`config.mk`:
```
export PLATFORM = asap7
export DESIGN_NAME = ntt_stage_ctrl_flat
export DESIGN_NICKNAME = d
export VERILOG_FILES = /design/src/rtl/ntt_stage_ctrl_if.sv /design/src/rtl/ntt_stage_ctrl.sv /design/src/flat_wrapper.sv
export SDC_FILE = /design/constraint.sdc
export NUM_CORES = 1
export LEC_CHECK = 0
export BUFFER_PORTS_ARGS = -buffer_cell BUFx3_ASAP7_75t_R
export CAP_MARGIN = 20
export CELL_PAD_IN_SITES_DETAIL_PLACEMENT = 0
export CELL_PAD_IN_SITES_GLOBAL_PLACEMENT = 1
export CORE_MARGIN = 1
export CORE_UTILIZATION = 35
export CORNER = WC
export CTS_CLUSTER_DIAMETER = 20
export CTS_CLUSTER_SIZE = 30
export DETAILED_ROUTE_END_ITERATION = 7
export GPL_TIMING_DRIVEN = 0
export PLACE_DENSITY = 0.63
export SYNTH_ARGS = -nofsm -noshare
export SYNTH_HDL_FRONTEND = slang
export SYNTH_SLANG_ARGS = --single-unit
```
`constraint.sdc`:
```
# times in ps, capacitances in fF
create_clock -name clk -period 370 [get_ports clk]
set_input_delay 18.5 -clock clk [delete_from_list [all_inputs] [get_ports clk]]
set_output_delay 18.5 -clock clk [all_outputs]
set_load 1 [all_outputs]
```
`src/rtl/ntt_stage_ctrl_if.sv`:
```
// Handshake/status bundle between the NTT stage sequencer and its environment.
// The master side is the sequencer; the slave side is the top-level controller.
interface ntt_stage_ctrl_if #(
  parameter int LOGN     = 8,
  parameter int RADIX_K1 = 4
);
  logic                       start;
  logic                       abort;
  logic                       tw_ready;
  logic                       agu_enable;
  logic [2:0]                 stage;
  logic [LOGN-RADIX_K1-1:0]   issue_cnt;
  logic                       rd_bank;
  logic                       wr_en;
  logic                       wr_bank;
  logic                       busy;
  logic                       done;

  modport master (
    input  start, abort, tw_ready,
    output agu_enable, stage, issue_cnt, rd_bank, wr_en, wr_bank, busy, done
  );

  modport slave (
    output start, abort, tw_ready,
    input  agu_enable, stage, issue_cnt, rd_bank, wr_en, wr_bank, busy, done
  );
endinterface

```
`src/rtl/ntt_stage_ctrl.sv`:
```
// NTT stage sequencer: one contiguous address-group pass per stage, a drain gap
// covering the butterfly latency, a delayed write strobe and ping-pong bank selects.
module ntt_stage_ctrl #(
  parameter int LOGN     = 8,
  parameter int RADIX_K1 = 4,
  parameter int STAGES   = LOGN / RADIX_K1,
  parameter int PE_LAT   = 8,
  parameter int G        = 2 ** (LOGN - RADIX_K1)
) (
  input  logic                  clk,
  input  logic                  rst,
  ntt_stage_ctrl_if.master      bus
);
  localparam int GW     = LOGN - RADIX_K1;
  localparam int PIPE_D = PE_LAT + 1;
  localparam int DW     = $clog2(PE_LAT + 1);

  typedef enum logic [2:0] {
    IDLE, WAIT_TW, ISSUE, DRAIN, FIN
  } state_t;

  state_t                   r_state;
  logic [2:0]               r_stage;
  logic [GW-1:0]            r_issue_cnt;
  logic [DW-1:0]            r_drain_cnt;
  logic                     r_agu_en;
  logic                     r_busy;
  logic                     r_done;
  // Each entry is {valid, bank}; the oldest entry sits at the top index.
  logic [PIPE_D-1:0][1:0]   r_wr_pipe;
  logic [1:0]               w_wr_head;

  // NOTE: every piece of state, the write pipe included, uses <= so all flops
  // update from pre-edge values; the pipe is plain flops, so it is reset too,
  // which is what lets abort guarantee no stray wr_en afterwards.
  always_ff @(posedge clk) begin
    if (rst || bus.abort) begin
      r_state     <= IDLE;
      r_stage     <= '0;
      r_issue_cnt <= '0;
      r_drain_cnt <= '0;
      r_agu_en    <= 1'b0;
      r_busy      <= 1'b0;
      r_done      <= 1'b0;
      r_wr_pipe   <= '0;
    end else begin
      r_wr_pipe <= {r_wr_pipe[PIPE_D-2:0], r_agu_en, r_agu_en & ~r_stage[0]};
      r_done    <= 1'b0;
      case (r_state)
        IDLE: begin
          if (bus.start) begin
            r_state     <= WAIT_TW;
            r_busy      <= 1'b1;
            r_stage     <= '0;
            r_issue_cnt <= '0;
          end
        end
        WAIT_TW: begin
          if (bus.tw_ready) begin
            r_state  <= ISSUE;
            r_agu_en <= 1'b1;
          end
        end
        ISSUE: begin
          // The pass cannot pause: the address generator restarts if enable drops.
          r_issue_cnt <= r_issue_cnt + GW'(1);
          if (r_issue_cnt == GW'(G - 1)) begin
            r_state     <= DRAIN;
            r_agu_en    <= 1'b0;
            r_drain_cnt <= DW'(PE_LAT);
          end
        end
        DRAIN: begin
          if (r_drain_cnt == '0) begin
            if (r_stage == 3'(STAGES - 1)) begin
              r_state <= FIN;
              r_done  <= 1'b1;
            end else begin
              r_stage <= r_stage + 3'd1;
              r_state <= WAIT_TW;
            end
          end else begin
            r_drain_cnt <= r_drain_cnt - DW'(1);
          end
        end
        FIN: begin
          r_state <= IDLE;
          r_busy  <= 1'b0;
          r_stage <= '0;
        end
        default: r_state <= IDLE;
      endcase
    end
  end

  assign w_wr_head      = r_wr_pipe[PIPE_D-1];
  assign bus.agu_enable = r_agu_en;
  assign bus.stage      = r_stage;
  assign bus.issue_cnt  = r_issue_cnt;
  assign bus.rd_bank    = r_stage[0];
  assign bus.wr_en      = w_wr_head[1];
  assign bus.wr_bank    = w_wr_head[0];
  assign bus.busy       = r_busy;
  assign bus.done       = r_done;
endmodule

```
`src/flat_wrapper.sv`:
```
// flat-port wrapper written by rule: the top's interface ports become plain ports
module ntt_stage_ctrl_flat 
#(
  parameter int LOGN     = 8,
  parameter int RADIX_K1 = 4,
  parameter int STAGES   = LOGN / RADIX_K1,
  parameter int PE_LAT   = 8,
  parameter int G        = 2 ** (LOGN - RADIX_K1)
)
  (clk, rst, bus_start, bus_abort, bus_tw_ready, bus_agu_enable, bus_stage, bus_issue_cnt, bus_rd_bank, bus_wr_en, bus_wr_bank, bus_busy, bus_done);
  ntt_stage_ctrl_if #(.LOGN(LOGN), .RADIX_K1(RADIX_K1)) bus_i ();
  input  logic clk;
  input  logic rst;
  input wire logic [$bits(bus_i.start)-1:0] bus_start;
  input wire logic [$bits(bus_i.abort)-1:0] bus_abort;
  input wire logic [$bits(bus_i.tw_ready)-1:0] bus_tw_ready;
  output wire logic [$bits(bus_i.agu_enable)-1:0] bus_agu_enable;
  output wire logic [$bits(bus_i.stage)-1:0] bus_stage;
  output wire logic [$bits(bus_i.issue_cnt)-1:0] bus_issue_cnt;
  output wire logic [$bits(bus_i.rd_bank)-1:0] bus_rd_bank;
  output wire logic [$bits(bus_i.wr_en)-1:0] bus_wr_en;
  output wire logic [$bits(bus_i.wr_bank)-1:0] bus_wr_bank;
  output wire logic [$bits(bus_i.busy)-1:0] bus_busy;
  output wire logic [$bits(bus_i.done)-1:0] bus_done;
  assign bus_i.start = bus_start;
  assign bus_i.abort = bus_abort;
  assign bus_i.tw_ready = bus_tw_ready;
  assign bus_agu_enable = bus_i.agu_enable;
  assign bus_stage = bus_i.stage;
  assign bus_issue_cnt = bus_i.issue_cnt;
  assign bus_rd_bank = bus_i.rd_bank;
  assign bus_wr_en = bus_i.wr_en;
  assign bus_wr_bank = bus_i.wr_bank;
  assign bus_busy = bus_i.busy;
  assign bus_done = bus_i.done;
  ntt_stage_ctrl #(.LOGN(LOGN), .RADIX_K1(RADIX_K1), .STAGES(STAGES), .PE_LAT(PE_LAT), .G(G)) u_core (.clk(clk), .rst(rst), .bus(bus_i));
endmodule
```
# == Word-level counts from Yosys, hierarchy flattened ==
# Cells that the tools add are included.
# word_totals
reg_bits,35
in_bits,5
# op_classes
add_sub_neg,3
eq_ne,12
mux,21
n_bitwise,4
reduce_logical,15
# ops
cell,count
$mux W3,8
$pmux W4 S2,2
$mux W4,3
$pmux W3 S4,1
$pmux W3 S3,1
$ne A2 B2 Y1 const B,4
$reduce_and A4 Y1,2
$reduce_bool A2 Y1,4
$eq A3 B1 Y1 const B,2
$eq A3 B2 Y1 const B,2
$reduce_and A3 Y1,2
$add A4 B1 Y4 const B,1
$eq A4 B4 Y1 const B,1
$logic_not A4 Y1,1
$mux W1,4
$ne A2 B1 Y1 const B,2
$pmux W1 S2,2
$reduce_and A2 Y1,2
$sub A4 B1 Y4 const B,1
$add A3 B1 Y3 const B,1
$eq A3 B3 Y1 const B,1
$logic_not A3 Y1,1
$not A1 Y1,3
$reduce_bool A3 Y1,1
3 further kinds,3

# == Depth between registers and ports, before layout ==
# Gate-level depths: netlist (run 1).
# logic_depth
ltp_word,4
depth_mapped,7

# == Least setup slack after synthesis (run 1) ==
# OpenSTA, ideal clock, no wires.
# synth_path
path_kind,register to register
startpoint,reg u_core.r_drain_cnt[0]
endpoint,reg u_core.r_stage[2] (netlist: u_core.bus.stage[2])
setup_ps,28.8
t_arrival_ps,360.2
required_time_ps,341.2
setup_slack_ps,-19.0
path_stages_with_launch,6
synth_period_minus_slack_ps,389.0
cell_sequence,DFFHQNx1 AND4x2 AND2x2 AO31x2 AND5x1 OA31x2
# synth_via
elab_chain_len,3
# synth_rtl
element,line,rtl
"start, declared",ntt_stage_ctrl.sv:25,logic [DW-1:0] r_drain_cnt;
"start signal, assigned",ntt_stage_ctrl.sv:70,r_drain_cnt <= DW'(PE_LAT);
"start signal, assigned",ntt_stage_ctrl.sv:83,r_drain_cnt <= r_drain_cnt - DW'(1);
$logic_not A4 Y1,ntt_stage_ctrl.sv:74,if (r_drain_cnt == '0) begin
$ne A2 B1 Y1 (no line),n/a,
$reduce_and A4 Y1 (no line),n/a,
"end signal, assigned",ntt_stage_ctrl.sv:79,r_stage <= r_stage + 3'd1;
"end, declared",ntt_stage_ctrl.sv:23,logic [2:0] r_stage;
# Every way passes these cells.
# A chain may end at the register's enable or synchronous reset.

# == Worst setup path in the final report (run 1) ==
# layout_path
startpoint,reg u_core.r_state[1]
endpoint,reg u_core.r_drain_cnt[2]
# layout_via
elab_chain_len,3
elab_cells_between_ends,7
cone_classes,eq/ne (4); mux (1); reduce/logical (2)
# layout_rtl
element,line,rtl
"start, declared",ntt_stage_ctrl.sv:22,state_t r_state;
"start signal, assigned",ntt_stage_ctrl.sv:38,r_state <= IDLE;
"start signal, assigned",ntt_stage_ctrl.sv:52,r_state <= WAIT_TW;
"start signal, assigned",ntt_stage_ctrl.sv:60,r_state <= ISSUE;
$eq A3 B2 Y1,ntt_stage_ctrl.sv:49,case (r_state)
"$ne A2 B2 Y1 (no line), or another cell as far along",n/a,
$reduce_and A3 Y1 (no line),n/a,
# Several ways; a longest one is shown, not always the timed one.

==> results of run 1 <==
-- flip-flops by register name (all words and copies together) (netlist names) --
name and cells:
u_core.bus.agu_enable 1, u_core.bus.busy 1, u_core.bus.done 1, u_core.bus.issue_cnt 4
u_core.bus.stage 3, u_core.r_drain_cnt 4, u_core.r_state 3, u_core.r_wr_pipe 16
u_core.w_wr_head 2
-- power by group through the flow --
stage | Clock [uW] | Combinational, uW | Sequential (uW)
5_1_grt | 57.0 | 13.7 | 88.6
3_3_place_gp | 0 | 11.5 | 92.5
3_5_place_dp | 0 | 11.5 | 92.5
2_1_floorplan | 0 | 9.09 | 92.4
4_1_cts | 54.7 | 12.8 | 88.5
6_report | 53.8 | 13.1 | 88.5
-- what timing repair did --
| item | CTS | global route |
|---|---|---|
| setup endpoints to repair | 8 | 7 |
| pin swaps | 4 | 7 |
| cloned | 0 | 0 |
| setup buffers | 15 | 10 |
| endpoints found under the hold margin | 1 | 0 |
| hold buffers | 2 | 0 |
| gates resized for setup | 4 | 5 |
-- cells by family (layout without fill, tap and decap cells) --
| family | Yosys count | in the layout | synth area share (%) |
|---|---|---|---|
| AND/OR/NAND/NOR | 63 | 63 | 26.60 |
| flip-flops | 35 | 35 | 47.01 |
| buffers and inverters | 34 | 82 | 9.805 |
| AO/OA/AOI/OAI | 30 | 30 | 16.59 |
-- worst max-delay path, delay by kind of cell (launching register included) --
family	cells	cell delay, ps
compound gates	1	63
simple gates	3	149
flops	1	98
buf+inv	1	39
-- placed cells by master, fill, tap and decap left out, drive strengths merged --
master,netlist,routed
AOI21,2,2
NOR2,25,25
AND2,5,5
AND5,1,1
OAI21,4,4
DFFHQN,35,35
OA33,1,1
BUF,13,59
INV,21,23
AND3,9,9
OA31,1,1
OA211,8,8
AO31,1,1
OA21,3,3
AO32,2,2
AO221,1,1
OR4,2,2
OR2,3,3
NAND2,7,7
OR3,6,6
AND4,4,4
OR5,1,1
AO21,6,6
OAI22,1,1
-- cell usage after synthesis, drive strengths merged --
cell type and count:
NOR2 25, OR2 3, OAI21 4, OA21 3, AO32 2, BUF 13
OA33 1, AND2 5, OAI22 1, OR3 6, OR5 1, AO31 1
AND3 9, AND4 4, DFFHQN 35, AND5 1, AO21 6, AO221 1
OA31 1, NAND2 7, AOI21 2, INV 21, OR4 2, OA211 8
-- metrics by stage --
stage               hold slack [ps]  power (uW)
floorplan                     60.25       101.5
global placement              72.29       104.0
detailed placement            72.51       104.0
CTS                           14.20       156.1
global route                  11.36       159.3
finish                        7.999       155.3
-- area by class of cell --
cell class	instances	area (sq um)
Buffer	10	0.9623
Clock buffer	6	0.5686
Clock inverter	2	0.1750
Fill cell	313	31.48
Inverter	21	0.9623
Multi-Input combinational cell	93	9.696
Sequential cell	35	10.21
Tap cell	56	1.633
Timing Repair Buffer	43	3.514
-- how the worst max path moves through the flow --
| stage | startpoint | end | slack, ps | cells after the start |
|---|---|---|---|---|
| 2_1_floorplan | u_core.r_drain_cnt[0]$_SDFFE_PP0P_ | u_core.r_state[1]$_SDFFE_PP0P_ | -13 | 6 |
| 3_3_place_gp | u_core.r_drain_cnt[0]$_SDFFE_PP0P_ | u_core.r_state[1]$_SDFFE_PP0P_ | -34 | 6 |
| 3_5_place_dp | u_core.r_drain_cnt[0]$_SDFFE_PP0P_ | u_core.r_state[1]$_SDFFE_PP0P_ | -35 | 6 |
| 4_1_cts | u_core.r_state[1]$_SDFFE_PP0P_ | u_core.r_drain_cnt[2]$_SDFFE_PP0P_ | -4 | 5 |
| 5_1_grt | u_core.r_state[2]$_SDFFE_PP0P_ | u_core.r_drain_cnt[2]$_SDFFE_PP0P_ | -9 | 6 |
| 6_report | u_core.r_state[1]$_SDFFE_PP0P_ | u_core.r_drain_cnt[2]$_SDFFE_PP0P_ | -3 | 5 |
-- routing by layer --
| layer | GRT usage, % | share of wire, % | up-vias |
|---|---|---|---|
| M3 | 9.560 | 50 | 46 |
| M2 | 9.989 | 42 | 788 |
| M5 | 1.938 | 3.2 | 0 |
| M7 | 0 | 0 | - |
| M4 | 2.067 | 4.5 | 13 |
| M1 | - | - | 628 |
| M6 | 0 | 0 | 0 |
==> flow_summary.yaml, run 1 <==
timing:
  fin_crit_sh_pct: 100.8
  fin_ws_ps: -3.040
  worst_pin_slew_ps: 114.8
  grt_setup_unrepaired: "yes"
  fin_crit_ps: 373.0
  finalHoldViolCount: 0
  drv_slew: 0
  fmax_ghz: 2.681
  timing.setup.tns_ps: -3.040
  fin_skew_ps: 9.229
  max_slew_margin_pct: 64.12
  finalSetupViolCount: 1
pwr:
  switching_share_pct: 24.73
  seqPwrFrac_pct: 57.0
  leakage_uw: 0.3774
  p_per_area_mw_per_mm2: 5605
  p_sw_uw: 38.41
  clkPwrFrac_pct: 34.6
  p_comb_share_pct: 8.4
  irDropWorstVdd_mv: 1.205
  internal_power_uw: 116.6
detailed_routing:
  via_count: 1475
  drc: 0
  wl_per_cell_um: 1.406
  drt_first_pass_iters: 2
  vias_per_cell: 5.545
  m3_length_um: 186
  wl_m2_um: 157
  ant_nets: 0
  wl_m4_um: 17
  drt-total-wl_um: 374
  drt_iter0_markers: 24
hold_path:
  hold_path_class: "input port to flop"
  hold_depth: 3
  hold-path-endpoint: "u_core.r_drain_cnt[1]$_SDFFE_PP0P_"
  worstHoldStart: "rst"
synth:
  synthesis.area_sq_um: 21.71
  yosysSeqAreaShare_pct: 47.01
  synth_top_area_cell: "DFFHQNx1"
  synth_seq_cells: 35
  ys_types: 29
  synth_top_area_share_pct: 47.01
  syn_area_per_cell_sq_um: 0.1340
  syn_nets: 167
  synthTopCellsByArea: "DFFHQNx1, NOR2x1, OA211x2"
  synth_cells: 162
  yosys_warnings: 1
setup_path:
  critPathKind: "flop to flop"
  crit_fanout: 7
  crit_chain: "BUFx6f -> OR3x2 -> OR5x1 -> OA211x2 -> NOR2x2"
  r2r_cells: 5
  reg2reg_slack_ps: -3
  cp.required_ps: 427
  arrival_ps: 430
  rr_endpoint: "u_core.r_drain_cnt[2]$_SDFFE_PP0P_"
  worstSetupEndpointType: "flop"
  timing.rr.start: "u_core.r_state[1]$_SDFFE_PP0P_"
  max_stage_delay_ps: 98
  start_kind: "flop"
  slowest_stage: "DFFHQNx1"
final_layout:
  post-route-util_pct: 46.82
  finalInstanceArea_sq_um: 27.72
  nets: 214
  instances_no_fill: 266
  area_delta_synth_final_pct: 27.67
  antenna_cells: 0
  drive_gt1_share_pct: 44.29
place:
  gp_congestion: 0.5043
  dp_cells: 235
  place_ws_ps: -34.85
  placed_area_sq_um: 24.89
  port_buffers: 17
  dp_hpwl_um: 262.7
grt:
  first_global_vias: 1366
  track_usage_pct: 4.832
  grt_max_degree: 13
  overflow: 0
  grt_pass1_wl_um: 600
outcome:
  status: "finished with violations"
  violations: "setup timing"
die:
  core-area_sq_um: 59.19
  die_x_um: 9.875
  fp.dieH_um: 9.875
  placementRows: 28
  dieArea_sq_um: 97.52
  ios: 18
  start_util_pct: 36.68
clock_tree:
  path_clk_slew_ps: 58
  cts_buffers: 5
  cts_tree: "built"
  cts_num_sinks: 35
  clock_latency_ps: 79
  h-tree-depth: 2
  cts_buffer_depth: 2
  cts_root_buf: "BUFx2"
run:
  cap_violations: 0
No activity file was read; power rests on OpenSTA's default activity.
==> run 2, diff against run 1 <==
ABC_AREA = 1   (was unset)
==> flow_summary.yaml, run 2 <==
outcome:
  status: "complete, no violations"
final_layout:
  fillers: 340
  largest_reg_flops: 16
  instances_no_fill: 267
  antenna_cells: 0
  top_register: "u_core.r_wr_pipe"
  final_cell_mix: "DFFHQNx1, NOR2x1, BUFx2"
  post-route-util_pct: 44.94
  drive_gt1_share_pct: 33.97
  nets: 213
  area_delta_synth_final_pct: 23.81
  final_common_cell: "DFFHQNx1"
detailed_routing:
  via_count: 1391
  drc: 0
  ant_nets: 0
  wl_m2_um: 148
  drt_first_pass_iters: 2
  m3_length_um: 173
  drt_iter0_markers: 27
  drt-total-wl_um: 358
  vias_per_cell: 5.210
  wl_m4_um: 23
  wl_per_cell_um: 1.341
  highest_layer: "M5"
timing:
  max_slew_margin_pct: 68.35
  grt_setup_unrepaired: "no"
  finalSetupViolCount: 0
  worst_pin_slew_ps: 101.3
  fin_crit_sh_pct: 96.12
  fmax_ghz: 2.812
  finalHoldViolCount: 0
  fin_crit_ps: 355.6
  drv_slew: 0
  fin_skew_ps: 8.145
die:
  die_x_um: 10.06
  core-area_sq_um: 62.58
  start_util_pct: 36.30
  fp.dieH_um: 10.06
  placementRows: 29
  ios: 18
  dieArea_sq_um: 101.1
clock_tree:
  cts_tree: "built"
  h-tree-depth: 2
  cts_num_sinks: 35
  clock_latency_ps: 80
  cts_root_buf: "BUFx2"
  path_clk_slew_ps: 57
  cts_buffers: 5
  post_cts_resized: 0
  cts_buffer_depth: 2
synth:
  synthesis.area_sq_um: 22.72
  synthTopCellsByArea: "DFFHQNx1, NOR2x1, AOI21x1"
  ys_types: 25
  synth_top_area_cell: "DFFHQNx1"
  yosysMostFrequentCell: "DFFHQNx1"
  yosys_most_used_dff: "DFFHQNx1"
  synth_seq_cells: 35
  synth_cells: 166
  synthTopCellsByCount: "DFFHQNx1, NOR2x1, INVx1"
  synthArstFlopShare_pct: 0
  yosys_warnings: 1
  syn_area_per_cell_sq_um: 0.1368
  synth_top_area_share_pct: 44.93
  yosysSeqAreaShare_pct: 44.93
  syn_nets: 171
place:
  dp_hpwl_um: 265.4
  port_buffers: 17
  dp_cells: 241
  gp_congestion: 0.4881
hold_path:
  hold_path_class: "input port to flop"
setup_path:
  start_kind: "flop"
  crit_fanout: 7
  arrival_ps: 411
  cp.required_ps: 426
  critPathKind: "flop to flop"
  worstSetupEndpointType: "flop"
grt:
  first_global_vias: 1394
  overflow: 0
  track_usage_pct: 4.800
  grt_max_degree: 13
  grt_pass1_wl_um: 604
pwr:
  p_per_area_mw_per_mm2: 5701
  p_total_uw: 160.3
  irDropWorstVdd_mv: 1.354
  leakage_uw: 0.3457
run:
  cap_violations: 0
## run 2: cell types whose count changed in the layout (fill, tap and decap cells not counted), sizes merged, moves of 3 or more
cell | before | now
OAI21 | 4 | 10
OA211 | 8 | 1
AND3 | 9 | 5
BUF | 59 | 45
INV | 23 | 27
OR3 | 6 | 2
NAND2 | 7 | 16
AND4 | 4 | 1
AOI21 | 2 | 15
NAND3 | 0 | 6
## run 2: logic make-up after synthesis
logic type	synth area share, %
simple gates	28.88
compound gates	18.68
buf+inv	6.804
flops	44.93
xor+xnor	0.7060
## run 2: final cells by class
class / count / area [sq um] / share of cell area (%)
well taps: 58 / 1.691 / 6.013
multi-input cells: 102 / 10.96 / 38.98
clock inverters: 2 / 0.1750 / 0.6221
clock buffers: 6 / 0.5686 / 2.022
inverters: 25 / 1.254 / 4.458
flip-flops and latches: 35 / 10.22 / 36.34
plain buffers: 4 / 0.2916 / 1.037
repair buffers: 35 / 2.960 / 10.52
## run 2: worst paths after layout
check / startpoint / to / slack [ps] / cells after the start
max: u_core.r_state[2]$_SDFFE_PP0P_ / u_core.r_drain_cnt[2]$_SDFFE_PP0P_ / 14 / 6
min: bus_tw_ready / u_core.r_state[1]$_SDFFE_PP0P_ / 8 / 5
max reg2reg: u_core.r_state[2]$_SDFFE_PP0P_ / u_core.r_drain_cnt[2]$_SDFFE_PP0P_ / 14 / 6
min reg2reg: u_core.r_wr_pipe[6]$_SDFF_PP0_ / u_core.r_wr_pipe[8]$_SDFF_PP0_ / 64 / 1
## run 2: critical path: stages, from the launching register on
cell	delay, ps
DFFHQNx1	116
NAND2x2	42
NOR2x2	40
INVx2	25
OAI21x1	43
AO21x1	47
AOI21x1	17
## run 2: metrics by stage
stage / worst slack [ps] / instance area, sq um / TNS (ps) / hold WS (ps)
4_1_cts: 0.8138 / 27.38 / 0 / 7.608
5_1_grt: 0.8973 / 28.12 / 0 / 6.189
2_1_floorplan: 6.845 / 22.73 / 0 / 54.32
3_3_place_gp: -18.60 / 25.91 / -56.30 / 72.58
3_5_place_dp: -21.25 / 25.91 / -81.65 / 72.53
6_report: 14.36 / 28.12 / 0 / 7.683
## run 2: layer usage
| metal | track usage [%] | up-vias |
|---|---|---|
| M5 | 2.029 | 0 |
| M4 | 2.109 | 17 |
| M6 | 0 | 0 |
| M3 | 9.679 | 35 |
| M2 | 9.632 | 731 |
| M1 | - | 608 |
| M7 | 0 | - |
## run 2: repair_timing
action	CTS	global route
hold buffers	4	0
pin swaps	2	3
setup buffers	5	9
cloned	0	0
hold endpoints to repair	6	0
setup endpoints to repair	8	9
## run 2: power by group
part           total (uW)  switching, uW  internal, uW
combinational        17.2           10.7          6.26
sequential           89.1          0.631          88.4
clock                54.1           31.9          22.1
==> run 3, diff against run 2 <==
CAP_MARGIN = unset   (was 20)
CORE_MARGIN = unset   (was 1)
HOLD_SLACK_MARGIN = 10.0   (was unset)
==> flow_summary.yaml, run 3 (synthesis results as in run 2) <==
outcome:
  status: "complete, no violations"
final_layout:
  final_cell_mix: "DFFHQNx1, NOR2x1, BUFx2"
  regArea_sq_um: 10.22
  top_register: "u_core.r_wr_pipe"
  area_delta_synth_final_pct: 24.13
  nets: 214
  post-route-util_pct: 45.06
  fillers: 341
  drive_gt1_share_pct: 34.29
  antenna_cells: 0
  largest_reg_flops: 16
  final_common_cell: "DFFHQNx1"
  multiInputGateArea_sq_um: 10.96
grt:
  track_usage_pct: 4.757
  busiest_layer: "M2"
  grt_max_degree: 13
  overflow: 0
  grt_use_m3_pct: 9.554
  use_m4_pct: 2.028
  use_m2_pct: 9.632
  grt_pass1_wl_um: 601
  first_global_vias: 1396
detailed_routing:
  via_count: 1411
  drt-total-wl_um: 354
  drt_first_pass_iters: 2
  drc: 0
  drt_iter0_markers: 33
  vias_per_cell: 5.265
  wl_per_cell_um: 1.321
  ant_nets: 0
clock_tree:
  cts_buffers: 5
  cts_num_sinks: 35
  cts_tree: "built"
  cts_buffer_depth: 2
  clock_latency_ps: 80
  cts_root_buf: "BUFx2"
  post_cts_resized: 0
  path_clk_slew_ps: 58
  h-tree-depth: 2
setup_path:
  critPathTopFamily: "flip-flops"
  start_kind: "flop"
  slowest_stage: "DFFHQNx1"
  crit_fanout: 7
  crit_buf_inv: 1
  crit_chain: "NAND2x2 -> NOR2x2 -> INVx2 -> OAI21x1 -> AO21x1 -> AOI21x1"
  arrival_ps: 411
  max_stage_delay_ps: 117
  worstSetupEndpointType: "flop"
  critPathKind: "flop to flop"
  cp.required_ps: 425
die:
  placementRows: 29
  start_util_pct: 36.30
  dieArea_sq_um: 101.1
  ios: 18
  fp.dieH_um: 10.06
  die_x_um: 10.06
  core-area_sq_um: 62.58
timing:
  worst_pin_slew_ps: 101.3
  fin_crit_ps: 355.5
  fin_skew_ps: 8.262
  grt_setup_unrepaired: "no"
  fmax_ghz: 2.813
  fin_crit_sh_pct: 96.08
  finalSetupViolCount: 0
  max_slew_margin_pct: 68.35
  finalHoldViolCount: 0
  drv_slew: 0
  holdWs_ps: 15.41
hold_path:
  hold_path_class: "input port to flop"
pwr:
  leakage_uw: 0.3466
  p_total_uw: 160.5
  p_per_area_mw_per_mm2: 5693
  irDropWorstVdd_mv: 1.354
place:
  dp_hpwl_um: 265.4
  gp_congestion: 0.4881
  port_buffers: 17
run:
  cap_violations: 0
==> run 3: timing repair <==
| item | CTS | global route |
|---|---|---|
| pin swaps | 2 | 3 |
| setup buffers | 5 | 9 |
| endpoints found under the hold margin | 9 | 0 |
| endpoints found under the setup margin | 8 | 9 |
| hold buffers | 5 | 0 |
==> run 3: metal layers <==
metal | wire length [um] | up-vias
M5 | 12 | 0
M2 | 147 | 748
M4 | 21 | 17
M6 | 0 | 0
M7 | 0 | -
M3 | 173 | 36
M1 | - | 610
==> run 3: final cells by class <==
type | instances | area share [%]
Buffer | 4 | 1.034
Clock buffer | 6 | 2.017
Clock inverter | 2 | 0.6205
Inverter | 25 | 4.447
Multi-Input combinational cell | 102 | 38.88
Sequential cell | 35 | 36.25
Tap cell | 58 | 5.998
Timing Repair Buffer | 36 | 10.75
==> run 3: final timing paths <==
kind                                  startpoint                                   end  slack (ps)  cells past startpoint
setup / recovery  u_core.r_state[2]$_SDFFE_PP0P_    u_core.r_drain_cnt[2]$_SDFFE_PP0P_          14                      6
hold / removal                         bus_start  u_core.bus.issue_cnt[3]$_SDFFE_PP0P_          15                      4
setup reg to reg  u_core.r_state[2]$_SDFFE_PP0P_    u_core.r_drain_cnt[2]$_SDFFE_PP0P_          14                      6
hold reg to reg   u_core.r_wr_pipe[6]$_SDFF_PP0_        u_core.r_wr_pipe[8]$_SDFF_PP0_          64                      1
==> run 3: power by group <==
group | total, uW | internal, uW | switching, uW
Sequential | 89.1 | 88.4 | 0.630
Clock | 54.1 | 22.2 | 31.9
Combinational | 17.3 | 6.36 | 10.7
Total | 161 | 117 | 43.3
==> run 3: through the flow <==
| stage | instances | worst slack (ps) | setup TNS (ps) | instance area (sq um) |
|---|---|---|---|---|
| 2_1_floorplan | 166 | 6.845 | 0 | 22.73 |
| 3_3_place_gp | 241 | -18.60 | -56.30 | 25.91 |
| 3_5_place_dp | 241 | -21.25 | -81.65 | 25.91 |
| 4_1_cts | 259 | 0.8163 | 0 | 27.45 |
| 5_1_grt | 268 | 0.9038 | 0 | 28.20 |
| 6_report | 268 | 14.50 | 0 | 28.20 |
==> run 3: tightest hold or removal path, stage by stage <==
cell,delay (ps)
BUFx3,18
NOR2x1,17
NOR2x1,34
AOI211x1,36
